File: config.mk
export PLATFORM = ihp-sg13g2
export DESIGN_NAME = enemy_wave_control
export DESIGN_NICKNAME = d
export VERILOG_FILES = /design/src/rtl/enemy_wave_control.sv
export SDC_FILE = /design/constraint.sdc
export NUM_CORES = 1
export LEC_CHECK = 0
export BUFFER_PORTS_ARGS = -buffer_cell sg13g2_buf_2
export CAP_MARGIN = 20
export CORE_ASPECT_RATIO = 0.8
export CORE_MARGIN = 25
export CORE_UTILIZATION = 30
export CTS_CLUSTER_SIZE = 6
export DETAILED_ROUTE_END_ITERATION = 10
export PLACE_DENSITY_LB_ADDON = 0.12
export SYNTH_ARGS = -nofsm -noshare
export SYNTH_HDL_FRONTEND = slang
export SYNTH_SLANG_ARGS = --single-unit
File: constraint.sdc
create_clock -name clk -period 5.5 [get_ports clk]
set_input_delay 1.1 -clock clk [delete_from_list [all_inputs] [get_ports clk]]
set_output_delay 1.1 -clock clk [all_outputs]
set_load 0.1 [all_outputs]
File: src/rtl/enemy_wave_control.sv
`default_nettype none
// ============================================================================
//  Module      : enemy_wave_control
//  Description : NUM_ENEMIES independent enemy controllers (spawn delay,
//                position-update handshake, tiered health, despawn) sharing
//                one seconds prescaler and one 16-bit LFSR that supplies
//                random respawn delays.
//                Optional feature macro: ENEMY_KILL_PULSE_EN adds kill_pulse.
//  Revision    : 1.0 - initial release
// ============================================================================
module enemy_wave_control #(
    parameter int          NUM_ENEMIES   = 4,
    parameter int          HEALTH_W      = 3,
    parameter int          SCORE_W       = 8,
    parameter int          TICKS_PER_SEC = 25000000,
    parameter int          MAX_DELAY_SEC = 4,
    parameter int          TIER1_SCORE   = 10,
    parameter int          TIER2_SCORE   = 30,
    parameter int          HEALTH_T0     = 1,
    parameter int          HEALTH_T1     = 2,
    parameter int          HEALTH_T2     = 3,
    parameter logic [15:0] LFSR_SEED     = 16'hACE1
) (
    input  logic                            clk,
    input  logic                            reset,
    input  logic                            enable,
    input  logic [SCORE_W-1:0]              score,
    input  logic [NUM_ENEMIES-1:0]          update_pos,
    input  logic [NUM_ENEMIES-1:0]          bottom_reached,
    input  logic [NUM_ENEMIES-1:0]          hit_bullet,
    input  logic [NUM_ENEMIES-1:0]          hit_player,
    output logic [NUM_ENEMIES-1:0]          in_spawn_wait,
    output logic [NUM_ENEMIES-1:0]          in_update,
    output logic [NUM_ENEMIES-1:0]          active,
    output logic [NUM_ENEMIES*HEALTH_W-1:0] curr_health,
    output logic [NUM_ENEMIES*HEALTH_W-1:0] max_health
`ifdef ENEMY_KILL_PULSE_EN
    ,
    output logic [NUM_ENEMIES-1:0]          kill_pulse
`endif
);

    localparam int c_PW = (TICKS_PER_SEC > 1) ? $clog2(TICKS_PER_SEC) : 1;
    localparam int c_K  = $clog2(MAX_DELAY_SEC);
    localparam int c_DW = c_K + 1;

    localparam logic [c_PW-1:0]     c_TICK_LAST = c_PW'(TICKS_PER_SEC - 1);
    localparam logic [SCORE_W-1:0]  c_TIER1     = SCORE_W'(TIER1_SCORE);
    localparam logic [SCORE_W-1:0]  c_TIER2     = SCORE_W'(TIER2_SCORE);
    localparam logic [HEALTH_W-1:0] c_H0        = HEALTH_W'(HEALTH_T0);
    localparam logic [HEALTH_W-1:0] c_H1        = HEALTH_W'(HEALTH_T1);
    localparam logic [HEALTH_W-1:0] c_H2        = HEALTH_W'(HEALTH_T2);

    typedef enum logic [1:0] {
        S_SPAWN_WAIT = 2'd0,
        S_UPDATE     = 2'd1,
        S_WAIT       = 2'd2,
        S_GEN_DELAY  = 2'd3
    } state_t;

    logic [c_PW-1:0]     r_presc;
    logic                w_sec_tick;
    logic [15:0]         r_lfsr;
    logic                w_lfsr_fb;
    logic [HEALTH_W-1:0] w_tier_h;

    assign w_sec_tick = (r_presc == c_TICK_LAST);
    assign w_lfsr_fb  = r_lfsr[15] ^ r_lfsr[13] ^ r_lfsr[12] ^ r_lfsr[10];

    // Seconds prescaler: wraps after the tick cycle.
    always_ff @(posedge clk or posedge reset) begin
        if (reset) begin
            r_presc <= '0;
        end else if (enable) begin
            r_presc <= w_sec_tick ? '0 : r_presc + c_PW'(1);
        end
    end

    // Shared Fibonacci LFSR (taps 16,14,13,11), advances every enabled cycle.
    always_ff @(posedge clk or posedge reset) begin
        if (reset) begin
            r_lfsr <= LFSR_SEED;
        end else if (enable) begin
            r_lfsr <= {r_lfsr[14:0], w_lfsr_fb};
        end
    end

    // Spawn health tier selected from the current score.
    always_comb begin
        w_tier_h = c_H0;
        if (score > c_TIER2) begin
            w_tier_h = c_H2;
        end else if (score >= c_TIER1) begin
            w_tier_h = c_H1;
        end
    end

    for (genvar i = 0; i < NUM_ENEMIES; i++) begin : g_ch
        state_t              r_state, w_state_nxt;
        logic [c_DW-1:0]     r_delay, w_delay_nxt;
        logic [HEALTH_W-1:0] r_health, w_health_nxt;
        logic [HEALTH_W-1:0] r_max, w_max_nxt;
        logic [c_K-1:0]      w_rnd;
        logic                w_dmg;

        // Each channel draws its delay from a different LFSR window.
        for (genvar j = 0; j < c_K; j++) begin : g_rnd
            assign w_rnd[j] = r_lfsr[(i + j) % 16];
        end

        // A bullet hit only counts while the enemy is on screen and alive.
        assign w_dmg = ((r_state == S_UPDATE) || (r_state == S_WAIT)) &&
                       update_pos[i] && hit_bullet[i] && (r_health != '0);

        // Channel next-state, delay and health update.
        always_comb begin
            w_state_nxt  = r_state;
            w_delay_nxt  = r_delay;
            w_health_nxt = r_health;
            w_max_nxt    = r_max;
            if (w_dmg) begin
                w_health_nxt = r_health - HEALTH_W'(1);
            end
            case (r_state)
                S_SPAWN_WAIT: begin
                    if (r_delay == '0) begin
                        w_state_nxt  = S_UPDATE;
                        w_health_nxt = w_tier_h;
                        w_max_nxt    = w_tier_h;
                    end else if (w_sec_tick) begin
                        w_delay_nxt = r_delay - c_DW'(1);
                    end
                end
                S_UPDATE: begin
                    // Despawn test uses the pre-edge health value.
                    if (bottom_reached[i] || hit_player[i] || (r_health == '0)) begin
                        w_state_nxt = S_GEN_DELAY;
                    end else begin
                        w_state_nxt = S_WAIT;
                    end
                end
                S_WAIT: begin
                    if (update_pos[i]) begin
                        w_state_nxt = S_UPDATE;
                    end
                end
                S_GEN_DELAY: begin
                    w_delay_nxt  = c_DW'(w_rnd) + c_DW'(1);
                    w_health_nxt = '0;
                    w_state_nxt  = S_SPAWN_WAIT;
                end
                default: begin
                    w_state_nxt = S_SPAWN_WAIT;
                end
            endcase
        end

        // Channel state registers, frozen while disabled.
        always_ff @(posedge clk or posedge reset) begin
            if (reset) begin
                r_state  <= S_SPAWN_WAIT;
                r_delay  <= c_DW'(1);
                r_health <= '0;
                r_max    <= '0;
            end else if (enable) begin
                r_state  <= w_state_nxt;
                r_delay  <= w_delay_nxt;
                r_health <= w_health_nxt;
                r_max    <= w_max_nxt;
            end
        end

        assign in_spawn_wait[i] = (r_state == S_SPAWN_WAIT);
        assign in_update[i]     = (r_state == S_UPDATE);
        assign active[i]        = (r_state == S_UPDATE) || (r_state == S_WAIT);
        assign curr_health[i*HEALTH_W +: HEALTH_W] = r_health;
        assign max_health[i*HEALTH_W +: HEALTH_W]  = r_max;

`ifdef ENEMY_KILL_PULSE_EN
        logic r_kill;

        // One-cycle pulse when a bullet takes the last health point.
        always_ff @(posedge clk or posedge reset) begin
            if (reset) begin
                r_kill <= 1'b0;
            end else if (enable) begin
                r_kill <= w_dmg && (r_health == HEALTH_W'(1));
            end
        end

        assign kill_pulse[i] = r_kill;
`endif
    end

endmodule
`default_nettype wire

==> results of run 1 <==
state kept, by name (all words and copies together), names as in the netlist:
signal         cells
g_ch.r_delay      12
g_ch.r_health     12
g_ch.r_max         8
g_ch.r_state       8
r_lfsr            16
r_presc           25
per-layer routing:
layer   part of all wire, %  wire (um)
Metal2                   51       8360
Metal3                   48       7900
Metal4                 0.79        129
Metal5                    0          0
synth_stat cells, types with 6 or more instances:
cell and n:
and2_1 21, dfrbpq_1 81, nand4_1 20, nand3_1 34, buf_1 38, a22oi_1 7
nor3_1 12, a21oi_1 17, or2_1 8, nand2b_1 11, xor2_1 13, nor4_1 11
and3_1 9, nor2b_1 9, mux2_1 13, nor2_1 37, xnor2_1 15, and4_1 6
nand2_1 41, inv_1 29, a21o_1 12, o21ai_1 52
kinds of logic (layout without fill, tap and decap cells):
group | Yosys count | in the layout | share of synthesized area, %
buffers and inverters | 75 | 155 | 6.60
AO/OA/AOI/OAI | 93 | 93 | 11.3
multiplexers | 13 | 13 | 2.88
flip-flops | 81 | 81 | 48.4
other | 1 | 4 | 0.0886
XOR/XNOR | 28 | 28 | 4.96
AND/OR/NAND/NOR | 229 | 229 | 25.7
stage by stage:
step	hold WS, ns	total power [mW]	setup slack, ns	instances	area (um2)
floorplan	0.249	1.44	2.79	523	8220
finish	0.267	2.18	3.29	603	9450
detailed placement	0.260	1.54	3.10	571	8620
global route	0.279	2.27	3.17	603	9450
CTS	0.261	2.20	3.24	603	9450
global placement	0.259	1.54	3.17	571	8620
area by class of cell:
cell class,instances,area [um2]
sequential,81,3970
clock buffer,17,749
multi-input combinational,363,3680
fill,1713,17000
inverter,30,165
timing repair buffer,93,780
tie,4,29.0
clock inverter,15,81.6
power by group:
part | internal, mW | switching (mW)
sequential | 0.958 | 0.0800
clock | 0.443 | 0.202
combinational | 0.149 | 0.344
total | 1.55 | 0.626
critical path, stage by stage (launching register included):
cell and delay (ns):
dfrbpq_1 0.24, buf_1 0.16, xnor2_1 0.16, inv_1 0.05
buf_2 0.19
how the worst max path moves through the flow:
stage                                            endpoint  depth (start not counted)  slack (ns)                      startpoint
after global routing                            active[0]                          4        3.17  g_ch[0].r_state[0]$_DFFE_PP0P_
after detailed placement   g_ch[2].r_delay[1]$_DFFE_PP0P_                          6        3.10                          enable
final                                           active[0]                          4        3.29  g_ch[0].r_state[0]$_DFFE_PP0P_
after global placement    g_ch[0].r_health[0]$_DFFE_PP0P_                          5        3.17                           reset
after CTS                                       active[0]                          4        3.24  g_ch[0].r_state[0]$_DFFE_PP0P_
after floorplan            g_ch[0].r_delay[0]$_DFFE_PP1P_                          1        2.79                           reset
==> out/qor.yml, run 1 <==
status: "finished with violations"
violations: "fanout limit"
wl_per_cell_um: 27.2
grtUsagemetal2_pct: 11.1
timing.setup.tns_ns: 0
grt_pass1_wl_um: 26000
crit_path_end_kind: "output pin"
final_common_cell: "dfrbpq_1"
synth_seq_cells: 81
ff2ff_path_depth: 5
drtIter0Drc: 193
rsz0062_at_grt: "false"
seq_area_frac_synth_pct: 48.4
crit_path_start_kind: "register"
r2r_slack_ns: 3.61
area_growth_pct: 15.3
grt_overflow_total: 0
r2r_start: "r_presc[12]$_DFFE_PP0P_"
postSynthCellCount: 520
vdd_drop_max_mv: 2.06
rows: 38
via_per_inst: 6.22
clk_pin_slew_ns: 0.03
hold_class: "reg -> reg"
gp_congestion: 0.507
fin_crit_ns: 2.21
use_metal3_pct: 8.73
synth_top_area_share_pct: 48.4
grt_use_metal4_pct: 0
worstPathArrival_ns: 1.11
synth_area_leaders: "dfrbpq_1 48%, o21ai_1 5.8%, nand3_1 3.8%"
hold_end: "r_lfsr[15]$_DFFE_PP1P_"
synth_flop_cell: "dfrbpq_1"
leakage_nw: 1110
port_buffers: 58
ys_types: 34
vias: 3748
tap_cells: 0
yosys_warnings: 1
cts_sinks: 81
power_density_nw_per_um2: 230
finalSetupViolCount: 0
n_antenna_cell: 0
clockRootBuffer: "buf_8"
cts-hold-fix-buffers: 0
die_x_um: 235
dieArea_um2: 46400
ios: 63
yosysTopAreaCell: "dfrbpq_1"
min_path_cells: 1
hp-start: "r_lfsr[14]$_DFFE_PP0P_"
hold_viol: 0
postLayoutCoreUtil_pct: 35.7
cts_max_level: 4
tightest_slew_ns: 0.677
grt_max_degree: 17
cts_buffer_depth: 2
start_util_pct: 30.9
busiest_layer: "Metal2"
clk_latency_ns: 0.30
drv_slew: 0
crit_required_ns: 4.40
grt.total_usage_pct: 4.90
antenna_found_initial: 0
coreArea_um2: 26500
slew_headroom_pct: 73.0
r2r_end: "g_ch[3].r_delay[0]$_DFFE_PP1P_"
layout-drive-gt1-share_pct: 13.1
cts_tree: "done"
cts_setup_buffers: 0
grt_pass1_vias: 3963
cp_max_fo: 6
maxClockFrequency_mhz: 453
drcViolationCount: 0
dpl.hpwl_um: 12800
ant_nets: 0
drv_fanout: 1
timing.final.crit_share_pct: 40.2
die_h_um: 198
cts_buffers: 17
first_pass_iters: 4
final_cell_mix: "81 x dfrbpq_1, 58 x buf_2, 52 x o21ai_1, 44 x inv_1, 41 x nand2_1"
critPathKind: "reg -> out"
ctsResizeCount: 0
avgSynthCellArea_um2: 15.8
nets: 617
syn_area_um2: 8190
maxCapViolations: 0
clock_skew_ns: 0.00375
wl_um: 16400
(Power assumes the default switching activity.)
==> run 2: changes to the inputs <==
==> constraint.sdc (replaced) <==
create_clock -name clk -period 2.2 [get_ports clk]
set_input_delay 0.44 -clock clk [delete_from_list [all_inputs] [get_ports clk]]
set_output_delay 0.44 -clock clk [all_outputs]
set_load 0.1 [all_outputs]
==> run 2 against run 1 <==
Against the previous run:
- clock-buffer cell count unchanged
- critical path type unchanged
- the run still ends with fanout limit unresolved
- largest cell class unchanged
- die area unchanged
- routed wire length down 0.81%
- final cell count up 1.2%
- design area up 0.56%
- register-to-register slack worse by 3.0 ns
- hold slack better by 0.0039 ns
==> out/qor.yml, run 2 (synthesis gave the netlist of run 1 again) <==
rsz0062_at_grt: "false"
timing.setup.tns_ns: 0
maxClockFrequency_mhz: 631
hold_class: "reg -> reg"
ios: 63
ctsResizeCount: 0
wl_um: 16300
dpl.hpwl_um: 12800
drv_slew: 0
vias: 3750
nets: 624
rows: 38
cts-hold-fix-buffers: 0
clockRootBuffer: "buf_8"
grt.total_usage_pct: 4.86
maxCapViolations: 0
die_h_um: 198
die_x_um: 235
cts_buffer_depth: 2
power_density_nw_per_um2: 574
fin_area_um2: 9500
cts_setup_buffers: 0
cts_sinks: 81
via_per_inst: 6.15
finalSetupViolCount: 0
worstPathArrival_ns: 1.15
drv_fanout: 1
fin_crit_ns: 1.59
cts_tree: "done"
crit_path_start_kind: "register"
clk_pin_slew_ns: 0.03
cts_buffers: 17
vdd_drop_max_mv: 4.10
gp_congestion: 0.506
hold_viol: 0
status: "finished with violations"
slew_headroom_pct: 80.9
grt_max_degree: 17
regMostFlops: "r_presc"
drtIter0Drc: 113
antenna_found_initial: 0
final_common_cell: "dfrbpq_1"
ant_nets: 0
grt_overflow_total: 0
cts_max_level: 4
drcViolationCount: 0
clock_skew_ns: 0.0174
tightest_slew_ns: 0.480
grt_pass1_wl_um: 26000
wl_per_cell_um: 26.7
dieArea_um2: 46400
clk_latency_ns: 0.31
largest_reg_flops: 25
first_pass_iters: 4
leakage_nw: 1110
crit_required_ns: 1.76
tap_cells: 0
start_util_pct: 30.9
crit_path_end_kind: "output pin"
coreArea_um2: 26500
hold_ws_ns: 0.271
port_buffers: 58
placedInstanceArea_um2: 8670
timing.final.crit_share_pct: 72.1
area_growth_pct: 16.0
n_antenna_cell: 0
cp_max_fo: 6
final_cell_mix: "81 x dfrbpq_1, 59 x buf_2, 52 x o21ai_1, 44 x inv_1"
violations: "fanout limit"
layout-drive-gt1-share_pct: 13.1
top_regs: "r_presc (25), r_lfsr (16)"
postLayoutCoreUtil_pct: 35.9
grt_pass1_vias: 4007
critPathKind: "reg -> out"
run 2: changes by cell type in the layout (fill, tap and decap cells not counted), sizes merged:
cell | previous run | this run
buf | 110 | 117
run 2: metrics by stage:
stage | cells | setup slack (ns) | total power, mW
after CTS | 610 | 0.586 | 5.50
after global routing | 610 | 0.429 | 5.70
after global placement | 578 | 0.516 | 3.84
after detailed placement | 578 | 0.485 | 3.86
after floorplan | 523 | 0.148 | 3.59
final | 610 | 0.614 | 5.45
run 2: layer usage:
layer	track usage (%)	part of all wire [%]	routed length (um)	vias to the layer above
Metal5	0	0.043	7	-
Metal4	0.0753	1.5	238	2
Metal3	8.58	47	7690	48
Metal2	11.0	51	8320	1681
Metal1	-	-	-	2019
run 2: power by group:
part / internal, mW / switching (mW) / total (mW)
Combinational: 0.373 / 0.866 / 1.24
Clock: 1.11 / 0.512 / 1.62
Sequential: 2.39 / 0.195 / 2.59
Total: 3.88 / 1.57 / 5.45
run 2: path summary, 6_finish.rpt:
kind                                                 from                              to  slack (ns)  cells after the start
min reg2reg                        r_lfsr[14]$_DFFE_PP0P_          r_lfsr[15]$_DFFE_PP1P_        0.27                      1
max                        g_ch[3].r_state[0]$_DFFE_PP0P_                in_spawn_wait[3]        0.61                      3
max reg2reg                        r_presc[0]$_DFFE_PP0P_  g_ch[2].r_delay[1]$_DFFE_PP0P_        0.63                      5
min                                r_lfsr[14]$_DFFE_PP0P_          r_lfsr[15]$_DFFE_PP1P_        0.27                      1
max in group asynchronous                           reset    g_ch[0].r_max[1]$_DFFE_PP0P_        1.21                      4
min in group asynchronous                           reset         r_presc[24]$_DFFE_PP0P_        0.43                      2
run 2: final cells by class:
class | count | area (um2)
clock buffers | 17 | 749
clock inverters | 15 | 81.6
fillers | 1701 | 17000
inverters | 30 | 165
multi-input cells | 363 | 3680
flip-flops and latches | 81 | 3970
tie cells | 4 | 29.0
repair buffers | 100 | 833
run 2: critical path, cell delays in order (launching register included):
cell and delay, ns:
dfrbpq_1 0.21, buf_1 0.14, nor2_1 0.21, buf_2 0.28
==> run 3: changes to the inputs <==
==> constraint.sdc (replaced) <==
create_clock -name clk -period 1.4 [get_ports clk]
set_input_delay 0.28 -clock clk [delete_from_list [all_inputs] [get_ports clk]]
set_output_delay 0.28 -clock clk [all_outputs]
set_load 0.1 [all_outputs]
==> run 3 against run 2 <==
Against the previous run:
- the run still ends with fanout limit unresolved
- clock power is 58% higher
- core utilization is 1.4 points higher
- via count is 2.4% higher
- highest routed layer is now Metal4
- non-clock buffer count is 36 higher
- register-to-register slack worse by 0.55 ns
- clock-buffer cell count stayed put
- flip-flop and latch count stayed put
- sequential share of layout area is 1.5 points lower
- combinational power is 62% higher
- design area is 3.8% higher
- largest cell class unchanged
- final cell count is 5.9% higher
==> out/qor.yml, run 3 (synthesis gave the netlist of run 1 again) <==
status: "finished with violations"
violations: "fanout limit"
hold_end: "g_ch[2].r_state[0]$_DFFE_PP0P_"
rows: 38
start_util_pct: 30.9
ant_nets: 0
rsz0062_at_grt: "true"
r2r_start: "r_presc[11]$_DFFE_PP0P_"
crit_path_start_kind: "register"
grt_pass1_vias: 4120
grt_overflow_total: 0
port_buffers: 58
drtIter0Drc: 127
drv_slew: 0
die_x_um: 235
cts_sinks: 81
critPathKind: "reg -> out"
final_common_cell: "dfrbpq_1"
grt_max_degree: 17
maxClockFrequency_mhz: 758
setup_slack_ns: 0.0814
first_pass_iters: 4
gp_congestion: 0.507
power_density_nw_per_um2: 876
via_per_inst: 5.94
grt_pass1_wl_um: 26300
tightest_slew_ns: 0.255
hp-start: "hit_player[2]"
crit_path_end_kind: "output pin"
timing.final.crit_share_pct: 94.2
layoutNonFillerInstCount: 646
cts_tree: "done"
placed_cells: 614
cts_buffers: 17
clock_skew_ns: 0.00327
n_fill_cell: 1706
leakage_nw: 1090
n_antenna_cell: 0
place_ws_ns: 0.0634
maxCapViolations: 0
slew_headroom_pct: 89.8
crit_required_ns: 1.12
coreArea_um2: 26500
grt.total_usage_pct: 4.96
layout-drive-gt1-share_pct: 15.6
cts_buffer_depth: 2
finalSetupViolCount: 0
die_h_um: 198
dieArea_um2: 46400
hold_viol: 0
hold_class: "in -> reg"
largest_reg_flops: 25
min_path_cells: 3
clockRootBuffer: "buf_8"
top_regs: "r_presc (25), r_lfsr (16)"
r2r_end: "g_ch[2].r_delay[1]$_DFFE_PP0P_"
nets: 660
ios: 63
regMostFlops: "r_presc"
drv_fanout: 1
r2r_slack_ns: 0.08
finalPower_mw: 8.64
area_growth_pct: 20.4
ff2ff_path_depth: 7
cts_max_level: 4
wl_um: 16900
final_cell_mix: "80 x dfrbpq_1, 68 x buf_2, 64 x buf_1, 52 x o21ai_1, 42 x inv_1"
fin_area_um2: 9860
cp_max_fo: 7
vias: 3840
clk_pin_slew_ns: 0.03
dpl.hpwl_um: 13200
drcViolationCount: 0
worstPathArrival_ns: 1.04
vdd_drop_max_mv: 12.4
fin_crit_ns: 1.32
antenna_found_initial: 0
wl_per_cell_um: 26.1
clk_latency_ns: 0.30
placedInstanceArea_um2: 8980
tap_cells: 0
-- run 3: changes by cell type in the layout (fill, tap and decap cells not counted), moves of 3 or more --
cell / change
nor4_1: -3
nor4_2: +3
buf_4: +3
buf_2: +9
buf_1: +23
-- run 3: cell type report --
| type | count | area [um2] | area share [%] |
|---|---|---|---|
| clock inverter | 15 | 81.6 | 0.828 |
| sequential | 81 | 3970 | 40.2 |
| clock buffer | 17 | 749 | 7.60 |
| inverter | 30 | 169 | 1.71 |
| multi-input combinational | 363 | 3720 | 37.7 |
| tie | 4 | 29.0 | 0.294 |
| timing repair buffer | 136 | 1150 | 11.6 |
-- run 3: how the worst max path moves through the flow --
stage / start / end / slack (ns) / depth (start not counted)
finish: g_ch[1].r_state[1]$_DFFE_PP0P_ / in_spawn_wait[1] / 0.08 / 3
detailed placement: r_presc[7]$_DFFE_PP0P_ / g_ch[0].r_delay[1]$_DFFE_PP0P_ / 0.06 / 7
global route: r_presc[11]$_DFFE_PP0P_ / g_ch[2].r_delay[1]$_DFFE_PP0P_ / -0.03 / 7
CTS: r_presc[14]$_DFFE_PP0P_ / g_ch[2].r_delay[1]$_DFFE_PP0P_ / 0.04 / 6
global placement: r_presc[7]$_DFFE_PP0P_ / g_ch[0].r_delay[1]$_DFFE_PP0P_ / 0.07 / 7
floorplan: g_ch[2].r_state[1]$_DFFE_PP0P_ / g_ch[2].r_health[1]$_DFFE_PP0P_ / -0.24 / 6
-- run 3: stage by stage --
step,hold slack [ns],TNS (ns),utilization (%)
after global placement,0.260,0,33.9
after CTS,0.196,0,37.1
after detailed placement,0.263,0,33.9
final,0.222,0,37.3
after floorplan,0.249,-2.28,-
after global routing,0.210,-0.0717,37.3
-- run 3: metal layers --
layer   vias up  wire length (um)  GRT usage [%]
Metal5        -                 0              0
Metal4        0               183              0
Metal2     1710              8650           11.2
Metal1     2091                 -              -
Metal3       39              8020           8.83
-- run 3: critical path, stage by stage, from the launching register on --
cell and delay (ns):
dfrbpq_1 0.24, or2_1 0.18, inv_2 0.09, buf_2 0.24
-- run 3: what timing repair did --
| action | 4_1_cts | 5_1_grt |
|---|---|---|
| endpoints found under the setup margin | 0 | 16 |
| resized for setup | 0 | 8 |
| endpoints found under the hold margin | 0 | 0 |
| hold buffers | 0 | 0 |
| setup buffers | 0 | 0 |
-- run 3: power breakdown --
group          total [mW]  switching, mW  internal [mW]
Sequential           4.07          0.302           3.77
Combinational        2.01           1.38          0.621
Clock                2.56          0.821           1.74
